===== config.mk =====
export PLATFORM = asap7
export DESIGN_NAME = axis_wrr_sched_4_flat
export DESIGN_NICKNAME = d
export VERILOG_FILES = /design/src/rtl/axis_wrr_sched_4_if.sv /design/src/rtl/axis_wrr_sched_4.sv /design/src/flat_wrapper.sv
export SDC_FILE = /design/constraint.sdc
export NUM_CORES = 1
export LEC_CHECK = 0
export BUFFER_PORTS_ARGS = -buffer_cell BUFx3_ASAP7_75t_R
export CORE_ASPECT_RATIO = 0.75
export CORE_MARGIN = 2.5
export CORE_UTILIZATION = 35
export CORNER = TC
export DETAILED_ROUTE_END_ITERATION = 12
export PLACE_DENSITY = 0.64
export SLEW_MARGIN = 30
export SYNTH_ARGS = -nofsm -noshare
export SYNTH_HDL_FRONTEND = slang
export SYNTH_SLANG_ARGS = --single-unit

===== constraint.sdc =====
# times in ps, capacitances in fF
create_clock -name clk -period 640 [get_ports clk]
set_input_delay 128 -clock clk [delete_from_list [all_inputs] [get_ports clk]]
set_output_delay 128 -clock clk [all_outputs]
set_load 2 [all_outputs]

===== src/rtl/axis_wrr_sched_4_if.sv =====
// Handshake bundle between the weighted round-robin scheduler and its 4-input AXI-Stream mux.
// The slave modport is the scheduler; the master modport is whatever drives requests and the mux output.
interface axis_wrr_sched_4_if #(
  parameter int WEIGHT_WIDTH = 4
);
  logic [3:0]                  req;
  logic [4*WEIGHT_WIDTH-1:0]   weights;
  logic                        out_tvalid;
  logic                        out_tready;
  logic                        out_tlast;
  logic                        enable;
  logic [1:0]                  select;
  logic [3:0]                  grant;
  logic                        pkt_done;

  modport master (
    output req, weights, out_tvalid, out_tready, out_tlast,
    input  enable, select, grant, pkt_done
  );

  modport slave (
    input  req, weights, out_tvalid, out_tready, out_tlast,
    output enable, select, grant, pkt_done
  );
endinterface


===== src/rtl/axis_wrr_sched_4.sv =====
// Packet-granular weighted round-robin scheduler for a 4-input AXI-Stream mux.
// Grants one whole packet at a time and spends one credit per packet on the granted port.
module axis_wrr_sched_4 #(
  parameter int WEIGHT_WIDTH = 4
) (
  input  logic                 clk,
  input  logic                 rst_n,
  axis_wrr_sched_4_if.slave    bus
);

  typedef enum logic {IDLE, ACTIVE} state_t;

  state_t                  state, state_nxt;
  logic                    enable_q, enable_nxt;
  logic [1:0]              select_q, select_nxt;
  logic [3:0]              grant_q, grant_nxt;
  logic                    pkt_done_q, pkt_done_nxt;
  logic [1:0]              last_port, last_port_nxt;
  logic [WEIGHT_WIDTH-1:0] credit     [4];
  logic [WEIGHT_WIDTH-1:0] credit_nxt [4];

  logic [3:0]              eligible;
  logic                    pick_found;
  logic [1:0]              pick_port;
  logic [1:0]              cand;
  logic                    tlast_beat;

  assign tlast_beat = bus.out_tvalid & bus.out_tready & bus.out_tlast;

  always_comb begin
    eligible = '0;
    for (int i = 0; i < 4; i++) begin
      eligible[i] = bus.req[i] && (credit[i] != '0);
    end
  end

  // Round-robin search starts just after the port that finished the previous packet.
  always_comb begin
    pick_found = 1'b0;
    pick_port  = last_port;
    cand       = '0;
    for (int k = 1; k <= 4; k++) begin
      cand = last_port + 2'(k);
      if (!pick_found && eligible[cand]) begin
        pick_found = 1'b1;
        pick_port  = cand;
      end
    end
  end

  always_comb begin
    state_nxt     = state;
    enable_nxt    = enable_q;
    select_nxt    = select_q;
    grant_nxt     = grant_q;
    pkt_done_nxt  = 1'b0;
    last_port_nxt = last_port;
    for (int i = 0; i < 4; i++) begin
      credit_nxt[i] = credit[i];
    end

    case (state)
      IDLE: begin
        if (bus.req != 4'b0000) begin
          if (!pick_found) begin
            // Requests exist but every requester is out of credit: start a new round.
            for (int i = 0; i < 4; i++) begin
              if (bus.weights[i*WEIGHT_WIDTH +: WEIGHT_WIDTH] == '0) begin
                credit_nxt[i] = WEIGHT_WIDTH'(1);
              end else begin
                credit_nxt[i] = bus.weights[i*WEIGHT_WIDTH +: WEIGHT_WIDTH];
              end
            end
          end else begin
            state_nxt  = ACTIVE;
            enable_nxt = 1'b1;
            select_nxt = pick_port;
            grant_nxt  = 4'b0001 << pick_port;
          end
        end
      end

      ACTIVE: begin
        if (tlast_beat) begin
          if (credit[select_q] != '0) begin
            credit_nxt[select_q] = credit[select_q] - WEIGHT_WIDTH'(1);
          end
          last_port_nxt = select_q;
          enable_nxt    = 1'b0;
          grant_nxt     = 4'b0000;
          pkt_done_nxt  = 1'b1;
          state_nxt     = IDLE;
        end
      end

      default: begin
        state_nxt  = IDLE;
        enable_nxt = 1'b0;
        grant_nxt  = 4'b0000;
      end
    endcase
  end

  always_ff @(posedge clk or negedge rst_n) begin
    if (!rst_n) begin
      state      <= IDLE;
      enable_q   <= 1'b0;
      select_q   <= 2'd0;
      grant_q    <= 4'b0000;
      pkt_done_q <= 1'b0;
      last_port  <= 2'd3;
      for (int i = 0; i < 4; i++) begin
        credit[i] <= '0;
      end
    end else begin
      state      <= state_nxt;
      enable_q   <= enable_nxt;
      select_q   <= select_nxt;
      grant_q    <= grant_nxt;
      pkt_done_q <= pkt_done_nxt;
      last_port  <= last_port_nxt;
      for (int i = 0; i < 4; i++) begin
        credit[i] <= credit_nxt[i];
      end
    end
  end

  assign bus.enable   = enable_q;
  assign bus.select   = select_q;
  assign bus.grant    = grant_q;
  assign bus.pkt_done = pkt_done_q;

  a_grant_onehot0: assert property (@(posedge clk) disable iff (!rst_n) $onehot0(grant_q));
  a_grant_enable:  assert property (@(posedge clk) disable iff (!rst_n) ((grant_q != 4'b0000) == enable_q));

endmodule


===== src/flat_wrapper.sv =====
// flat-port wrapper written by rule: the top's interface ports become plain ports
module axis_wrr_sched_4_flat 
#(
  parameter int WEIGHT_WIDTH = 4
)
  (clk, rst_n, bus_req, bus_weights, bus_out_tvalid, bus_out_tready, bus_out_tlast, bus_enable, bus_select, bus_grant, bus_pkt_done);
  axis_wrr_sched_4_if #(.WEIGHT_WIDTH(WEIGHT_WIDTH)) bus_i ();
  input  logic clk;
  input  logic rst_n;
  input wire logic [$bits(bus_i.req)-1:0] bus_req;
  input wire logic [$bits(bus_i.weights)-1:0] bus_weights;
  input wire logic [$bits(bus_i.out_tvalid)-1:0] bus_out_tvalid;
  input wire logic [$bits(bus_i.out_tready)-1:0] bus_out_tready;
  input wire logic [$bits(bus_i.out_tlast)-1:0] bus_out_tlast;
  output wire logic [$bits(bus_i.enable)-1:0] bus_enable;
  output wire logic [$bits(bus_i.select)-1:0] bus_select;
  output wire logic [$bits(bus_i.grant)-1:0] bus_grant;
  output wire logic [$bits(bus_i.pkt_done)-1:0] bus_pkt_done;
  assign bus_i.req = bus_req;
  assign bus_i.weights = bus_weights;
  assign bus_i.out_tvalid = bus_out_tvalid;
  assign bus_i.out_tready = bus_out_tready;
  assign bus_i.out_tlast = bus_out_tlast;
  assign bus_enable = bus_i.enable;
  assign bus_select = bus_i.select;
  assign bus_grant = bus_i.grant;
  assign bus_pkt_done = bus_i.pkt_done;
  axis_wrr_sched_4 #(.WEIGHT_WIDTH(WEIGHT_WIDTH)) u_core (.clk(clk), .rst_n(rst_n), .bus(bus_i));
endmodule

==> impl_metrics.json, run 1 <==
{
  "cp-end-kind": "register",
  "status": "finished clean",
  "tightest_slew_ps": 168,
  "cts-buffers-inserted": 3,
  "criticalPathCategory": "register to register",
  "remaining_drc_errors": 0,
  "count_of_routing_violations_after_the_opening_detailed_route_iteration": 113,
  "post-cts-setup-buffer-count": 0,
  "post_cts.resized_instances": 0,
  "detailroute.via_count": 2559,
  "cellPowerDensity_nw_per_um2": 6150,
  "setup_tns_ps": 0,
  "start_util_pct": 36.2,
  "grt_first_pass_wirelength_um": 1180,
  "placeableCoreArea_um2": 83.7,
  "first_global_vias": 2231,
  "port_buffers": 32,
  "worst_clock_skew_ps": 4.94,
  "hold_violations": 0,
  "r2r_slack_ps": 233,
  "pin_count_of_the_biggest_net_entering_global_routing": 28,
  "clock_latency_ps": 57,
  "clkTransAtPathRegs_ps": 31,
  "final-setup-viol-count": 0,
  "p_leak_nw": 25.5,
  "syn-instance-count": 246,
  "area.growth.synth_to_final_pct": 16.0,
  "die_width_um": 15.8,
  "required_time_of_the_critical_path_ps": 682,
  "detail-route-antenna-nets": 0,
  "timing.final.crit_period_ps": 407,
  "async_reset_ff_share_pct": 100,
  "final_min_period_over_clock_period_pct": 63.5,
  "root_buffer_cell": "BUFx4_ASAP7_75t_R",
  "crit-reg2reg-launch": "u_core.bus.select[0]",
  "ff_latch_count_synth": 27,
  "max-slew-margin-rel_pct": 47.4,
  "grt_usage_pct": 4.40,
  "synth.largest_area_cell": "DFFASRHQNx1_ASAP7_75t_R",
  "worstReg2RegEnd": "u_core.credit[11]",
  "synth.top_cell.area_share_pct": 33.7,
  "die_height_um": 13.1,
  "post_synth_instance_area_um2": 30.3,
  "synth_area_leaders": "DFFASRHQNx1_ASAP7_75t_R (34%), NOR2x1_ASAP7_75t_R (6.6%), OR3x1_ASAP7_75t_R (6.3%)",
  "antenna-diode-count": 0,
  "worst_ir_drop_vdd_uv": 2230,
  "yosys_most_used_dff": "DFFASRHQNx1_ASAP7_75t_R",
  "yosys.cell_types.count": 29,
  "grt_overflow": 0,
  "layoutNonFillerInstCount": 355,
  "critPathMaxFanout": 14,
  "timing.hold.worst.start": "u_core.bus.grant[1]",
  "clock_tree.htree_level_count": 1,
  "worstHoldEndpoint": "u_core.bus.grant[1]",
  "layout-drive-gt1-share_pct": 26.6,
  "routed_wl_um": 758,
  "clock_tree.buffer_depth": 2,
  "via_per_inst": 7.21,
  "detailedPlacementHpwl_um": 576,
  "timing.hold.worst_path_depth": 1,
  "synth.yosys.seq_area_share_pct": 33.7,
  "layout.cells.most_common": "INVx1_ASAP7_75t_R",
  "hold_path_class": "register to register",
  "num-nets-final": 323,
  "cts_sinks": 27,
  "cts-hold-fix-buffers": 0,
  "r2r.worst_path.cells": 6,
  "crit_arrival_ps": 448,
  "syn_area_per_cell_um2": 0.123,
  "routed_length_per_instance_um": 2.14,
  "synth-warning-count": 1,
  "dpl.cell_count": 349,
  "total_die_area_um2": 206,
  "gpl.final_weighted_congestion": 0.586,
  "maxClockFrequency_mhz": 2460,
  "drtPass1Iterations": 4,
  "final_max_slew_viol_count": 0,
  "rsz0062_at_grt": "no",
  "fillCellCount": 440,
  "timing.max_cap.violations": 0,
  "cts_tree": "done",
  "design.portCount": 33,
  "worstSetupStartpointType": "register",
  "standard_cell_row_count": 29,
  "layout_common_cells": "INVx1_ASAP7_75t_R (39), BUFx3_ASAP7_75t_R (33), DFFASRHQNx1_ASAP7_75t_R (27), TIEHIx1_ASAP7_75t_R (27), NOR2x1_ASAP7_75t_R (23)"
}
-- where the power goes --
part	switching [mW]	internal [mW]
logic	0.0587	0.0547
clock network	0.0150	0.0101
registers	0.0176	0.0602
total	0.0913	0.125
-- stage by stage --
| step | setup slack, ps | power, mW | cell area, um2 | util (%) | hold slack, ps |
|---|---|---|---|---|---|
| 3_5_place_dp | 219 | 0.188 | 34.5 | 41.2 | 56.9 |
| 4_1_cts | 209 | 0.213 | 34.9 | 41.7 | 55.8 |
| 5_1_grt | 226 | 0.224 | 35.2 | 42.0 | 58.7 |
| 3_3_place_gp | 228 | 0.187 | 34.5 | 41.2 | 57.1 |
| 6_report | 233 | 0.216 | 35.2 | 42.0 | 55.4 |
| 2_1_floorplan | 303 | 0.176 | 31.5 | - | 54.8 |
-- Yosys cell counts (4+ instances only) --
master / instances
AND2x2_ASAP7_75t_R: 6
AND3x1_ASAP7_75t_R: 7
AND4x1_ASAP7_75t_R: 16
AO21x1_ASAP7_75t_R: 4
AO221x1_ASAP7_75t_R: 4
AO32x1_ASAP7_75t_R: 8
BUFx2_ASAP7_75t_R: 6
BUFx6f_ASAP7_75t_R: 4
DFFASRHQNx1_ASAP7_75t_R: 27
INVx1_ASAP7_75t_R: 39
NAND2x1_ASAP7_75t_R: 16
NOR2x1_ASAP7_75t_R: 23
OA211x2_ASAP7_75t_R: 13
OA21x2_ASAP7_75t_R: 10
OAI21x1_ASAP7_75t_R: 4
OAI22x1_ASAP7_75t_R: 4
OR2x2_ASAP7_75t_R: 5
OR3x1_ASAP7_75t_R: 22
OR4x1_ASAP7_75t_R: 9
-- cell type report --
| cell class | count | area [um2] | share of cell area (%) |
|---|---|---|---|
| multi-input cells | 164 | 16.7 | 47.6 |
| flip-flops and latches | 27 | 10.2 | 29.1 |
| repair buffers | 35 | 3.18 | 9.03 |
| well taps | 58 | 1.69 | 4.81 |
| tie cells | 27 | 1.18 | 3.36 |
| clock buffers | 4 | 0.379 | 1.08 |
| inverters | 40 | 1.78 | 5.06 |
-- worst max-delay path, stage by stage, from the launching register on --
cell and delay, ps:
DFFASRHQNx1_ASAP7_75t_R 108, INVx3_ASAP7_75t_R 35, OA211x2_ASAP7_75t_R 52, OR4x1_ASAP7_75t_R 63
OAI21x1_ASAP7_75t_R 62, AO22x1_ASAP7_75t_R 39, AO221x1_ASAP7_75t_R 27
-- layer usage --
metal | global-route usage, % | wire length [um] | vias to the layer above
M1 | - | - | 943
M2 | 11.2 | 307 | 1379
M3 | 7.49 | 314 | 215
M4 | 1.82 | 107 | 22
M5 | 0.957 | 29 | 0
M6 | 0 | 0 | 0
M7 | 0 | 0 | -
-- how the worst max path moves through the flow --
stage	end	slack, ps	start
final	u_core.credit[11]	233	u_core.bus.select[0]
after global routing	u_core.credit[11]	226	u_core.bus.select[0]
after CTS	bus_select[1]	209	u_core.bus.select[1]
after detailed placement	u_core.credit[11]	219	u_core.bus.select[1]
after global placement	u_core.credit[11]	228	u_core.bus.select[1]
after floorplan	u_core.credit[3]	303	bus_req[3]
-- kinds of logic after synthesis --
kind of cell | share of synthesized area (%)
AND/OR/NAND/NOR | 31.2
AO/OA/AOI/OAI | 22.9
buffers and inverters | 11.0
flip-flops | 33.7
XOR/XNOR | 1.06
other | 0.144
-- registers in the layout, summed over array words and instances (netlist names) --
name / cells
u_core.bus.select: 2
u_core.state: 1
u_core.last_port: 2
u_core.bus.pkt_done: 1
u_core.bus.grant: 4
u_core.credit: 16
u_core.bus.enable: 1
No activity file was read; power rests on OpenSTA's default activity.
==> run 2, diff against run 1 <==
ABC_AREA = 1   (was default)
PLACE_DENSITY = 0.63   (was 0.64)
clock period = 427 ps   (was 640 ps; I/O delays follow)
==> run 2 against run 1 <==
Effect of this change:
- global-route usage is 0.20 points lower
- core utilization decreased by 0.12 points
- combinational power grew to 5.2 times the previous value
- hold slack worse by 24 ps
- first-iteration DRC count is 50% lower
- via count rose by 3.7%
- critical path depth grew 3
- total power grew to 3.6 times the previous value
- synthesized area up 25%
- fmax is 0.61% higher
- worst setup slack got worse by 210 ps
- critical endpoint is now u_core.credit[13]
==> impl_metrics.json, run 2 <==
{
  "synth_compound_area_share_pct": 22.6,
  "syn_area_per_cell_um2": 0.128,
  "routed_length_per_instance_um": 1.92,
  "area.growth.synth_to_final_pct": 14.1,
  "clock_latency_ps": 57,
  "timing.max_cap.violations": 0,
  "clock_tree.htree_level_count": 1,
  "syn-instance-count": 297,
  "max-slew-margin-rel_pct": 33.0,
  "root_buffer_cell": "BUFx4_ASAP7_75t_R",
  "detailroute.via_count": 2654,
  "grt_overflow": 0,
  "worst_clock_skew_ps": 4.06,
  "total_die_area_um2": 239,
  "count_of_routing_violations_after_the_opening_detailed_route_iteration": 57,
  "synth.largest_area_cell": "DFFASRHQNx1_ASAP7_75t_R",
  "antenna-diode-count": 0,
  "layout-drive-gt1-share_pct": 22.8,
  "pin_count_of_the_biggest_net_entering_global_routing": 28,
  "topRoutingLayerUsed": "M5",
  "drtPass1Iterations": 2,
  "final_min_period_over_clock_period_pct": 94.7,
  "synth.top_cell.area_share_pct": 26.9,
  "remaining_drc_errors": 0,
  "post_cts.resized_instances": 0,
  "synth.yosys.seq_area_share_pct": 26.9,
  "via_per_inst": 6.32,
  "hold_path_class": "input pin to asynchronous set/reset pin",
  "post-cts-setup-buffer-count": 0,
  "yosys.cell_types.count": 32,
  "grt_first_pass_wirelength_um": 1270,
  "placeableCoreArea_um2": 104,
  "worst_setup_path_startpoint": "u_core.last_port[0]",
  "timing.critical_path.cells": "XNOR2x1, INVx3, AOI21x1, NOR2x2, NOR2x1, NAND2x1, OAI21x1, NAND3x1, NAND2x2",
  "required_time_of_the_critical_path_ps": 468,
  "die_width_um": 17.0,
  "final_max_slew_viol_count": 0,
  "timing.final.crit_period_ps": 404,
  "adder_cell_fraction_of_synth_area_pct": 0,
  "synth-xor-area-share_pct": 2.57,
  "critPathMaxFanout": 16,
  "m3RoutedLength_um": 352,
  "layout.cell_area.non_filler_um2": 43.4,
  "synth_common_cells": "INVx1_ASAP7_75t_R (47), OAI21x1_ASAP7_75t_R (45), NAND2x1_ASAP7_75t_R (39)",
  "final-setup-viol-count": 0,
  "routed_wl_um": 806,
  "post_synth_and_or_nand_nor_area_fraction_pct": 36.9,
  "dpl_cell_area_um2": 42.9,
  "cts_tree": "done",
  "post_synth_instance_area_um2": 38.0,
  "setup_tns_ps": 0,
  "post-synth-top-count-cell": "INVx1_ASAP7_75t_R",
  "layout.cells.most_common": "INVx1_ASAP7_75t_R",
  "worstSetupStartpointType": "register",
  "detailedPlacementHpwl_um": 679,
  "fillCellCount": 518,
  "design.portCount": 33,
  "crit_arrival_ps": 446,
  "tightest_slew_ps": 214,
  "worst_path_max_delay_cell": "OAI21x1_ASAP7_75t_R",
  "detail-route-antenna-nets": 0,
  "clkTransAtPathRegs_ps": 30,
  "yosys_most_used_dff": "DFFASRHQNx1_ASAP7_75t_R",
  "cts-buffers-inserted": 3,
  "wl_m2_um": 354,
  "ff_latch_count_synth": 27,
  "gpl.final_weighted_congestion": 0.554,
  "crit-reg2reg-launch": "u_core.last_port[0]",
  "synth-warning-count": 1,
  "status": "finished clean",
  "rsz0062_at_grt": "no",
  "critical_path.max_stage_delay_ps": 97,
  "wl_m4_um": 71,
  "criticalPathCategory": "register to register",
  "regMostFlops": "u_core.credit",
  "synth_comb_area_leader": "simple AND/OR/NAND/NOR gates",
  "async_reset_ff_share_pct": 100,
  "cp-end-kind": "register",
  "layout_common_cells": "INVx1_ASAP7_75t_R (47), OAI21x1_ASAP7_75t_R (45), NAND2x1_ASAP7_75t_R (39), BUFx3_ASAP7_75t_R (39)",
  "clock_tree.buffer_depth": 2,
  "hold_violations": 0,
  "start_util_pct": 36.7,
  "num-nets-final": 382,
  "largest_register_ff_count": 16,
  "die_height_um": 14.0,
  "maxClockFrequency_mhz": 2470,
  "first_global_vias": 2381,
  "port_buffers": 32,
  "cts_sinks": 27,
  "cts-hold-fix-buffers": 0,
  "p_leak_nw": 29.1,
  "worst_ir_drop_vdd_uv": 3720,
  "cellPowerDensity_nw_per_um2": 17900,
  "standard_cell_row_count": 32,
  "synth_area_leaders": "DFFASRHQNx1_ASAP7_75t_R (27%), OAI21x1_ASAP7_75t_R (14%), NAND3x1_ASAP7_75t_R (9.7%)",
  "grt_usage_pct": 4.19
}
[run 2: changes by cell type after synthesis, sizes merged, moves of 10 or more]
cell and delta:
AND4 -16, INV +13, NAND2 +33, NAND3 +23
NOR2 +10, OA21 -10, OA211 -13, OAI21 +41
OR3 -18
[run 2: report_power, final]
part	switching [mW]	leakage (nW)	internal (mW)
clock network	0.0239	0.665	0.0227
registers	0.0340	4.31	0.104
logic	0.383	24.2	0.208
total	0.441	29.1	0.335
[run 2: worst paths after layout]
| kind | depth (start not counted) | to | slack [ps] |
|---|---|---|---|
| max | 9 | u_core.credit[13] | 23 |
| min | 1 | u_core.credit[10] | 31 |
| max reg2reg | 9 | u_core.credit[13] | 23 |
| min reg2reg | 2 | u_core.bus.enable | 70 |
| max in group asynchronous | 1 | u_core.last_port[0] | 340 |
| min in group clk | 3 | u_core.state | 53 |
[run 2: kinds of logic after synthesis]
| logic type | after synthesis |
|---|---|
| XOR/XNOR | 6 |
| flip-flops | 27 |
| other | 1 |
| buffers and inverters | 63 |
| AND/OR/NAND/NOR | 126 |
| AO/OA/AOI/OAI | 74 |
[run 2: routing by layer]
metal | vias to the layer above | GRT usage [%]
M7 | - | 0
M6 | 0 | 0
M5 | 0 | 0.956
M4 | 21 | 1.84
M3 | 114 | 7.19
M2 | 1484 | 10.5
M1 | 1035 | -
[run 2: layout make-up]
cell class	count	area [um2]	area share, %
tie	27	1.18	2.72
timing repair buffer	39	3.41	7.86
inverter	53	2.60	5.98
sequential	27	10.2	23.6
tap	64	1.87	4.30
clock buffer	4	0.510	1.18
multi-input combinational	206	23.6	54.4
[run 2: per-stage QoR]
| stage | hold slack [ps] | instances | power, mW | utilization [%] | setup slack (ps) |
|---|---|---|---|---|---|
| after floorplan | 58.7 | 323 | 0.677 | - | 95.7 |
| after detailed placement | 70.4 | 416 | 0.733 | 41.4 | 19.6 |
| final | 31.0 | 420 | 0.776 | 41.9 | 22.8 |
| after global routing | 31.4 | 420 | 0.812 | 41.9 | 8.26 |
| after global placement | 71.2 | 416 | 0.732 | 41.4 | 21.3 |
| after CTS | 34.5 | 420 | 0.779 | 41.9 | 22.2 |
[run 2: worst max-delay path: cells and delay by family (launching register included)]
family / cells / cell delay [ps]
xor gates and xnor gates: 1 / 48
and+or+nand+nor: 5 / 107
DFF: 1 / 90
AOI/OAI and AO/OA: 2 / 122
buffers and inverters: 1 / 17
==> run 3, diff against run 2 <==
==> constraint.sdc (replaced) <==
# times in ps, capacitances in fF
create_clock -name clk -period 427 [get_ports clk]
set_input_delay 42.7 -clock clk [delete_from_list [all_inputs] [get_ports clk]]
set_output_delay 42.7 -clock clk [all_outputs]
set_load 2 [all_outputs]
==> run 3 against run 2 <==
Effect of this change:
- global-route usage is essentially flat
- flip-flop and latch count is the same
- design area grew 0.17%
- combinational power is essentially flat
- sequential share of layout area is essentially flat
- worst setup slack is essentially flat
- via count grew 0.41%
- fmax is essentially flat
- sequential power is essentially flat
- register-to-register slack is essentially flat
- final cell count grew 0.24%
- largest cell class unchanged
==> impl_metrics.json, run 3 (synthesis gave the netlist of run 2 again) <==
{
  "critPathMaxFanout": 16,
  "largest_register_ff_count": 16,
  "p_leak_nw": 29.2,
  "crit_arrival_ps": 446,
  "cellPowerDensity_nw_per_um2": 17900,
  "count_of_routing_violations_after_the_opening_detailed_route_iteration": 54,
  "cp-end-kind": "register",
  "worst_ir_drop_vdd_uv": 3710,
  "cpLargestDelayFamily": "compound AO/OA/AOI/OAI gates",
  "standard_cell_row_count": 32,
  "post-cts-setup-buffer-count": 0,
  "drtPass1Iterations": 2,
  "detailedPlacementHpwl_um": 679,
  "crit-reg2reg-launch": "u_core.last_port[0]",
  "die_width_um": 17.0,
  "hold_ws_ps": 4.03,
  "layout.core_utilization_pct": 42.0,
  "maxClockFrequency_mhz": 2470,
  "timing.max_cap.violations": 0,
  "start_util_pct": 36.7,
  "gpl.final_weighted_congestion": 0.554,
  "port_buffers": 32,
  "num-nets-final": 383,
  "fillCellCount": 519,
  "timing.final.crit_period_ps": 404,
  "grt_first_pass_wirelength_um": 1270,
  "antenna-diode-count": 0,
  "hold_path_class": "input pin to asynchronous set/reset pin",
  "placeableCoreArea_um2": 104,
  "worstReg2RegEnd": "u_core.credit[13]",
  "max-slew-margin-rel_pct": 33.0,
  "layout-drive-gt1-share_pct": 23.0,
  "grt_overflow": 0,
  "post_cts.resized_instances": 0,
  "tightest_slew_ps": 214,
  "final-setup-viol-count": 0,
  "worstSetupStartpointType": "register",
  "cts-buffers-inserted": 3,
  "detail-route-antenna-nets": 0,
  "post-layout-total-power_mw": 0.776,
  "register_area_um2": 10.2,
  "status": "finished clean",
  "area.growth.synth_to_final_pct": 14.3,
  "layout.cells.most_common": "INVx1_ASAP7_75t_R",
  "grt_usage_pct": 4.20,
  "layoutNonFillerInstCount": 421,
  "timing.critical_path.cells": "XNOR2x1, INVx3, AOI21x1, NOR2x2, NOR2x1, NAND2x1, OAI21x1, NAND3x1, NAND2x2",
  "root_buffer_cell": "BUFx4_ASAP7_75t_R",
  "final_max_slew_viol_count": 0,
  "total_die_area_um2": 239,
  "clock_tree.htree_level_count": 1,
  "postLayoutSetupSlackWorst_ps": 22.8,
  "layout_common_cells": "INVx1_ASAP7_75t_R (47), OAI21x1_ASAP7_75t_R (45), NAND2x1_ASAP7_75t_R (39), BUFx3_ASAP7_75t_R (39)",
  "detailroute.via_count": 2665,
  "clock_tree.buffer_depth": 2,
  "critical_path.n_buffers_inverters": 1,
  "worst_path_max_delay_cell": "OAI21x1_ASAP7_75t_R",
  "via_per_inst": 6.33,
  "setup_tns_ps": 0,
  "r2r.worst_path.cells": 9,
  "design.portCount": 33,
  "pin_count_of_the_biggest_net_entering_global_routing": 28,
  "cts_sinks": 27,
  "first_global_vias": 2384,
  "worst_clock_skew_ps": 4.10,
  "hold_violations": 0,
  "final_min_period_over_clock_period_pct": 94.7,
  "critical_path.max_stage_delay_ps": 97,
  "dpl.cell_count": 416,
  "criticalPathCategory": "register to register",
  "rsz0062_at_grt": "no",
  "r2r_slack_ps": 23,
  "clkTransAtPathRegs_ps": 30,
  "post-place-ws_ps": 19.6,
  "routed_wl_um": 806,
  "routed_length_per_instance_um": 1.91,
  "clock_latency_ps": 57,
  "remaining_drc_errors": 0,
  "required_time_of_the_critical_path_ps": 468,
  "multi_input_logic_area_um2": 23.6,
  "dpl_cell_area_um2": 42.9,
  "cts_tree": "done",
  "regMostFlops": "u_core.credit",
  "die_height_um": 14.0,
  "layout.cell_area.non_filler_um2": 43.5
}
## run 3: worst max path at each step
stage	startpoint	end	slack, ps	cells past startpoint
finish	u_core.last_port[0]	u_core.credit[13]	23	9
floorplan	u_core.last_port[0]	u_core.credit[0]	96	10
CTS	u_core.last_port[0]	u_core.credit[13]	22	9
global placement	u_core.last_port[0]	u_core.credit[13]	21	9
detailed placement	u_core.last_port[0]	u_core.credit[13]	20	9
global route	u_core.last_port[0]	u_core.credit[13]	8	9
## run 3: cell type report
cell class | count | area share (%)
Multi-Input combinational cell | 206 | 54.3
Sequential cell | 27 | 23.5
Timing Repair Buffer | 40 | 8.01
Inverter | 53 | 5.97
Tap cell | 64 | 4.29
Tie cell | 27 | 2.72
Clock buffer | 4 | 1.17
## run 3: what timing repair did
action                                 CTS  global route
hold buffers                             1             0
endpoints found under the hold margin   25             0
setup endpoints to repair                0             0
## run 3: power by group
group / internal [mW] / switching [mW] / leakage [nW] / total (mW)
logic: 0.208 / 0.383 / 24.2 / 0.591
clock network: 0.0227 / 0.0239 / 0.665 / 0.0465
registers: 0.104 / 0.0340 / 4.31 / 0.138
total: 0.335 / 0.441 / 29.2 / 0.776
## run 3: metal layers
layer  routed length [um]  global-route usage (%)  share of wire (%)
M2                    352                    10.5                 44
M3                    353                    7.19                 44
M4                     72                    1.84                8.9
M5                     27                   0.956                3.3
M6                      0                       0                  0
M7                      0                       0                  0
